File: src/rtl/adc_pkg.sv
// Shared types and constants for the ADC conversion scheduler.
// Holds the FSM state encoding, the result width and the timeout error code.
package adc_pkg;

  localparam int ADC_DW = 16;
  localparam logic [ADC_DW-1:0] ADC_ERR_CODE = 16'hFFFF;

  typedef enum logic [2:0] {
    IDLE,
    START,
    WAIT,
    DELIVER,
    GAP
  } state_t;

  // Index width for an n-entry vector, never narrower than one bit.
  function automatic int idx_w(input int n);
    return (n > 1) ? $clog2(n) : 1;
  endfunction

endpackage

File: src/rtl/rr_arbiter.sv
// Round-robin pick: first set request bit at or above ptr, wrapping around.
// Purely combinational, no state; gnt_vld is low when no request is set.
module rr_arbiter #(
  parameter int N  = 4,
  parameter int IW = (N > 1) ? $clog2(N) : 1
) (
  input  logic [N-1:0]  req,
  input  logic [IW-1:0] ptr,
  output logic          gnt_vld,
  output logic [IW-1:0] gnt_idx
);

  logic [2*N-1:0] dbl;
  logic [N-1:0]   rot;
  logic [IW:0]    sum;

  always_comb begin
    dbl     = {req, req};
    // rot[i] is the request that sits i places after the pointer
    rot     = dbl[ptr +: N];
    gnt_vld = |rot;
    sum     = '0;
    for (int i = N - 1; i >= 0; i--) begin
      if (rot[i]) begin
        sum = {1'b0, ptr} + (IW + 1)'(i);
      end
    end
    if (sum >= (IW + 1)'(N)) begin
      sum = sum - (IW + 1)'(N);
    end
    gnt_idx = sum[IW-1:0];
  end

endmodule

File: src/rtl/adc_conv_scheduler.sv
// Shares one serial ADC engine among NUM_REQ clients and a periodic auto channel; ack one cycle after conv_done.
// Clients hold req until ack; conversions are spaced by GAP_CYC idle cycles and guarded by a timeout.
module adc_conv_scheduler
  import adc_pkg::*;
#(
  parameter int NUM_REQ  = 4,
  parameter int TIMEOUT  = 4095,
  parameter int GAP_CYC  = 40,
  parameter int PERIOD_W = 16
) (
  input  logic                clk,
  input  logic                rst_n,
  input  logic [NUM_REQ-1:0]  req,
  output logic [NUM_REQ-1:0]  ack,
  output logic [ADC_DW-1:0]   rdata,
  output logic                rerr,
  output logic                conv_start,
  input  logic                conv_done,
  input  logic [ADC_DW-1:0]   conv_data,
  input  logic                auto_en,
  input  logic [PERIOD_W-1:0] period_cfg,
  output logic                auto_valid,
  output logic                overrun
);

  localparam int IW = idx_w(NUM_REQ);
  localparam int TW = $clog2(TIMEOUT + 2);
  localparam int GW = $clog2(GAP_CYC + 2);

  state_t        state, nstate;
  logic          owner_auto;
  logic [IW-1:0] owner_idx;
  logic [IW-1:0] rr_ptr;
  logic [TW-1:0] tmo_cnt;
  logic [GW-1:0] gap_cnt;
  logic [PERIOD_W-1:0] per_cnt;
  logic          auto_pend;
  logic          gnt_vld;
  logic [IW-1:0] gnt_idx;
  logic          per_run;
  logic          tick;
  logic          auto_clr;
  logic          tmo_hit;

  rr_arbiter #(
    .N  (NUM_REQ),
    .IW (IW)
  ) u_arb (
    .req     (req),
    .ptr     (rr_ptr),
    .gnt_vld (gnt_vld),
    .gnt_idx (gnt_idx)
  );

  assign tmo_hit  = (tmo_cnt == TW'(TIMEOUT));
  assign per_run  = auto_en && (period_cfg != '0);
  // A period shortened below the current count wraps at once instead of running to full scale
  assign tick     = per_run && (per_cnt >= period_cfg - 1'b1);
  assign auto_clr = (state == DELIVER) && owner_auto;

  always_ff @(posedge clk or negedge rst_n) begin
    if (!rst_n) begin
      state <= IDLE;
    end else begin
      state <= nstate;
    end
  end

  always_comb begin
    nstate     = state;
    conv_start = 1'b0;
    ack        = '0;
    auto_valid = 1'b0;
    case (state)
      IDLE: begin
        if (auto_pend || gnt_vld) begin
          nstate = START;
        end
      end
      START: begin
        conv_start = 1'b1;
        nstate     = WAIT;
      end
      WAIT: begin
        if (conv_done || tmo_hit) begin
          nstate = DELIVER;
        end
      end
      DELIVER: begin
        if (owner_auto) begin
          auto_valid = 1'b1;
        end else begin
          ack[owner_idx] = 1'b1;
        end
        nstate = GAP;
      end
      GAP: begin
        if (gap_cnt >= GW'(GAP_CYC)) begin
          nstate = IDLE;
        end
      end
      default: nstate = IDLE;
    endcase
  end

  always_ff @(posedge clk or negedge rst_n) begin
    if (!rst_n) begin
      owner_auto <= 1'b0;
      owner_idx  <= '0;
      rr_ptr     <= '0;
      tmo_cnt    <= '0;
      gap_cnt    <= '0;
      rdata      <= '0;
      rerr       <= 1'b0;
    end else begin
      case (state)
        IDLE: begin
          if (auto_pend) begin
            owner_auto <= 1'b1;
          end else if (gnt_vld) begin
            owner_auto <= 1'b0;
            owner_idx  <= gnt_idx;
          end
        end
        START: begin
          tmo_cnt <= '0;
        end
        WAIT: begin
          // A done pulse on the timeout cycle still delivers real data
          if (conv_done) begin
            rdata <= conv_data;
            rerr  <= 1'b0;
          end else if (tmo_hit) begin
            rdata <= ADC_ERR_CODE;
            rerr  <= 1'b1;
          end else begin
            tmo_cnt <= tmo_cnt + 1'b1;
          end
        end
        DELIVER: begin
          gap_cnt <= GW'(1);
          if (!owner_auto) begin
            rr_ptr <= (owner_idx == IW'(NUM_REQ - 1)) ? '0 : owner_idx + 1'b1;
          end
        end
        GAP: begin
          if (gap_cnt < GW'(GAP_CYC)) begin
            gap_cnt <= gap_cnt + 1'b1;
          end
        end
        default: ;
      endcase
    end
  end

  always_ff @(posedge clk or negedge rst_n) begin
    if (!rst_n) begin
      per_cnt   <= '0;
      auto_pend <= 1'b0;
      overrun   <= 1'b0;
    end else if (!per_run) begin
      per_cnt   <= '0;
      auto_pend <= 1'b0;
    end else begin
      per_cnt <= tick ? '0 : per_cnt + 1'b1;
      // A tick landing on the auto delivery re-arms without counting as lost
      if (tick) begin
        auto_pend <= 1'b1;
      end else if (auto_clr) begin
        auto_pend <= 1'b0;
      end
      if (tick && auto_pend && !auto_clr) begin
        overrun <= 1'b1;
      end
    end
  end

endmodule

File: config.mk
export PLATFORM = asap7
export DESIGN_NAME = adc_conv_scheduler
export DESIGN_NICKNAME = d
export VERILOG_FILES = /design/src/rtl/adc_pkg.sv /design/src/rtl/rr_arbiter.sv /design/src/rtl/adc_conv_scheduler.sv
export SDC_FILE = /design/constraint.sdc
export NUM_CORES = 1
export LEC_CHECK = 0
export BUFFER_PORTS_ARGS = -buffer_cell BUFx2_ASAP7_75t_R
export CAP_MARGIN = 40
export CORE_ASPECT_RATIO = 2
export CORE_MARGIN = 1
export CORE_UTILIZATION = 25
export CORNER = TC
export CTS_BUF_LIST = BUFx8_ASAP7_75t_R
export DETAILED_ROUTE_END_ITERATION = 8
export PLACE_DENSITY = 0.44
export SLEW_MARGIN = 20
export SYNTH_ARGS = -nofsm -noshare
export SYNTH_HDL_FRONTEND = slang
export SYNTH_SLANG_ARGS = --single-unit
File: constraint.sdc
# times in ps, capacitances in fF
create_clock -name clk -period 840 [get_ports clk]
set_input_delay 42 -clock clk [delete_from_list [all_inputs] [get_ports clk]]
set_output_delay 42 -clock clk [all_outputs]
set_load 2 [all_outputs]
==> reports/metrics.cfg <==
[status]
run_status=finished clean

[final_layout]
mostFrequentLayoutCells=INVx1, BUFx2, DFFASRHQNx1, TIEHIx1, AO21x1
syn_to_final_growth_pct=21.1
layout.nets=582
fill_cells=1125
seqCellArea_um2=23.5
multi_input_area_um2=30.0
final_common_cell=INVx1
insertedDiodeCount=0
drive_gt1_share_pct=30.6

[worst_setup_path]
cp-end-kind=flip-flop
worstPathMaxFanout=7
r2r-end=per_cnt[15]
cp_common_cell=OR4x1
critPathRequiredTime_ps=875
rr_worst_depth=8
startpoint_type=flip-flop
crit_end=per_cnt[15]
crit_path_start=per_cnt[0]
slowest_stage=DFFASRHQNx1
max_stage_delay_ps=84
worstSetupPathType=reg -> reg
cp_cell_sequence=OR4x1, OR2x2, OR5x1, OR3x1, OR2x4, OR4x1, XOR2x2, AND2x4
critPathArrivalTime_ps=478
reg2reg_slack_ps=397
rr_startpoint=per_cnt[0]

[synth]
ys_seq_area_share_pct=40.2
ys_async_sr_fraction_pct=100
synth_cell_types=42
synth.area.top_cells=DFFASRHQNx1, INVx1, AO21x1
synth_top_area_share_pct=40.2
synth.avg_cell_area_um2=0.139
synth_top_cell_by_area=DFFASRHQNx1
ys_seq_elements=62
synth_cells=422
syn_area_um2=58.5
synth_flop_cell=DFFASRHQNx1
ys_warn_count=1

[global_routing]
m4_usage_pct=1.60
grt_use_m2_pct=9.10
gr-max-usage-layer=M3
grt_pass1_vias=4072
grtUsageTotal_pct=5.01
grt_pass1_wl_mm=1.96
grt_max_degree=37
gr-usage-m3_pct=11.4
overflow=0

[drt]
vias=4119
ant_nets=0
drt-m2-wl_um=416
first_pass_iters=4
via_per_inst=5.85
drt_wl_total_mm=1.21
wl_m4_um=60
wl_m3_um=676
drt_iter0_drc=82
drc=0
wl_per_cell_um=1.71

[clock_network]
cts_max_level=3
insertion_delay_ps=54
ctsHoldBuffers=0
path_clk_slew_ps=15
numCtsBuffers=9
cts_tree=built
cts_root_buffer=BUFx8
cts_setup_buffers=0
cts_resized=0
cts_sinks=62
clockBufferDepth=2

[die]
core_region_area_um2=229
die_h_um=23.6
dieArea_um2=303
start_util_pct=25.5
io_pins=64
die_w_um=12.8
core.rowCount=79

[timing]
setup_viol=0
worstMarginPinSlew_ps=130
drv_slew=0
rsz0062_at_grt=false
post-route-min-period_ps=443
skew_ps=3.45
post-route-period-util_pct=52.8
finalSetupTns_ps=0
fmax_ghz=2.26
final-hold-violation-count=0
maxSlewHeadroom_pct=59.3

[power_and_ir_drop]
vdd_drop_max_v=0.00137
total_power_mw=0.315
total_leakage_power_nw=48.6
power-per-cell-area_mw_per_mm2=4450

[placed_design]
port_buffers=63
globalplace.congestion=0.534
dpl.hpwl_um=954

[job]
timing.max_cap.violations=0

[worst_hold_path]
holdCritPathClass=in -> reg

worst min path at each step:
stage                      start         to  slack, ps  depth (start not counted)
global placement       rdata[12]  rdata[12]         57                          1
detailed placement      rdata[3]   rdata[3]         57                          1
floorplan                  rst_n  auto_pend         21                          0
CTS                 conv_data[3]   rdata[3]          6                          3
finish              conv_data[3]   rdata[3]          8                          3
global route        conv_data[1]   rdata[1]          5                          3
critical path, delay by kind of cell, from the launching register on:
| family | cells | cell delay, ps |
|---|---|---|
| flops | 1 | 84 |
| xor+xnor | 1 | 38 |
| simple gates | 7 | 299 |
stage by stage:
stage | hold WS [ps] | instance area, µm² | util (%) | std cells | setup WS [ps]
after floorplan | 20.8 | 61.1 | - | 483 | 422
after global placement | 57.1 | 68.6 | 29.9 | 688 | 400
after detailed placement | 57.2 | 68.9 | 30.1 | 689 | 395
after CTS | 5.87 | 70.8 | 30.9 | 704 | 396
after global routing | 4.55 | 70.8 | 30.9 | 704 | 384
final | 7.78 | 70.8 | 30.9 | 704 | 397
synthesized netlist by cell type, types with 10 or more instances:
cell type     n
OA21x2       17
DFFASRHQNx1  62
AO21x1       33
INVx1        70
AOI22x1      17
AND3x1       22
XOR2x2       10
OR2x2        10
NAND2x1      21
AND2x2       14
NOR2x1       14
OR4x1        14
OR3x1        21
layout make-up:
| cell class | count | area share, % |
|---|---|---|
| Timing Repair Buffer | 65 | 7.06 |
| Clock buffer | 9 | 2.22 |
| Clock inverter | 6 | 0.515 |
| Sequential cell | 62 | 33.2 |
| Inverter | 70 | 4.32 |
| Tie cell | 62 | 3.83 |
| Multi-Input combinational cell | 272 | 42.4 |
| Tap cell | 158 | 6.50 |
power by group:
group | switching (mW) | internal, mW | total [mW]
sequential | 0.0220 | 0.0968 | 0.119
combinational | 0.0668 | 0.0589 | 0.126
clock | 0.0326 | 0.0382 | 0.0708
total | 0.121 | 0.194 | 0.315
logic make-up (layout without fill, tap and decap cells):
| logic type | Yosys count | after routing | synth area share (%) |
|---|---|---|---|
| adders and majority gates | 5 | 5 | 1.15 |
| xor gates and xnor gates | 18 | 18 | 4.94 |
| buffers and inverters | 87 | 150 | 8.40 |
| DFF | 62 | 62 | 40.2 |
| and+or+nand+nor | 148 | 148 | 25.3 |
| AOI/OAI and AO/OA | 101 | 101 | 19.9 |
| other | 1 | 62 | 0.0748 |
layer usage:
metal | vias to the layer above | part of all wire (%)
M6 | 0 | 0
M2 | 2320 | 35
M7 | - | 0
M3 | 130 | 56
M5 | 0 | 4.3
M4 | 45 | 5.0
M1 | 1624 | -
sequential cells by signal, indices dropped and copies added (netlist names), 2 cells and up:
register   flops
rdata         16
tmo_cnt       13
owner_idx      2
state          3
gap_cnt        6
per_cnt       16
rr_ptr         2
Note: power is estimated with default switching activity, not from simulation.
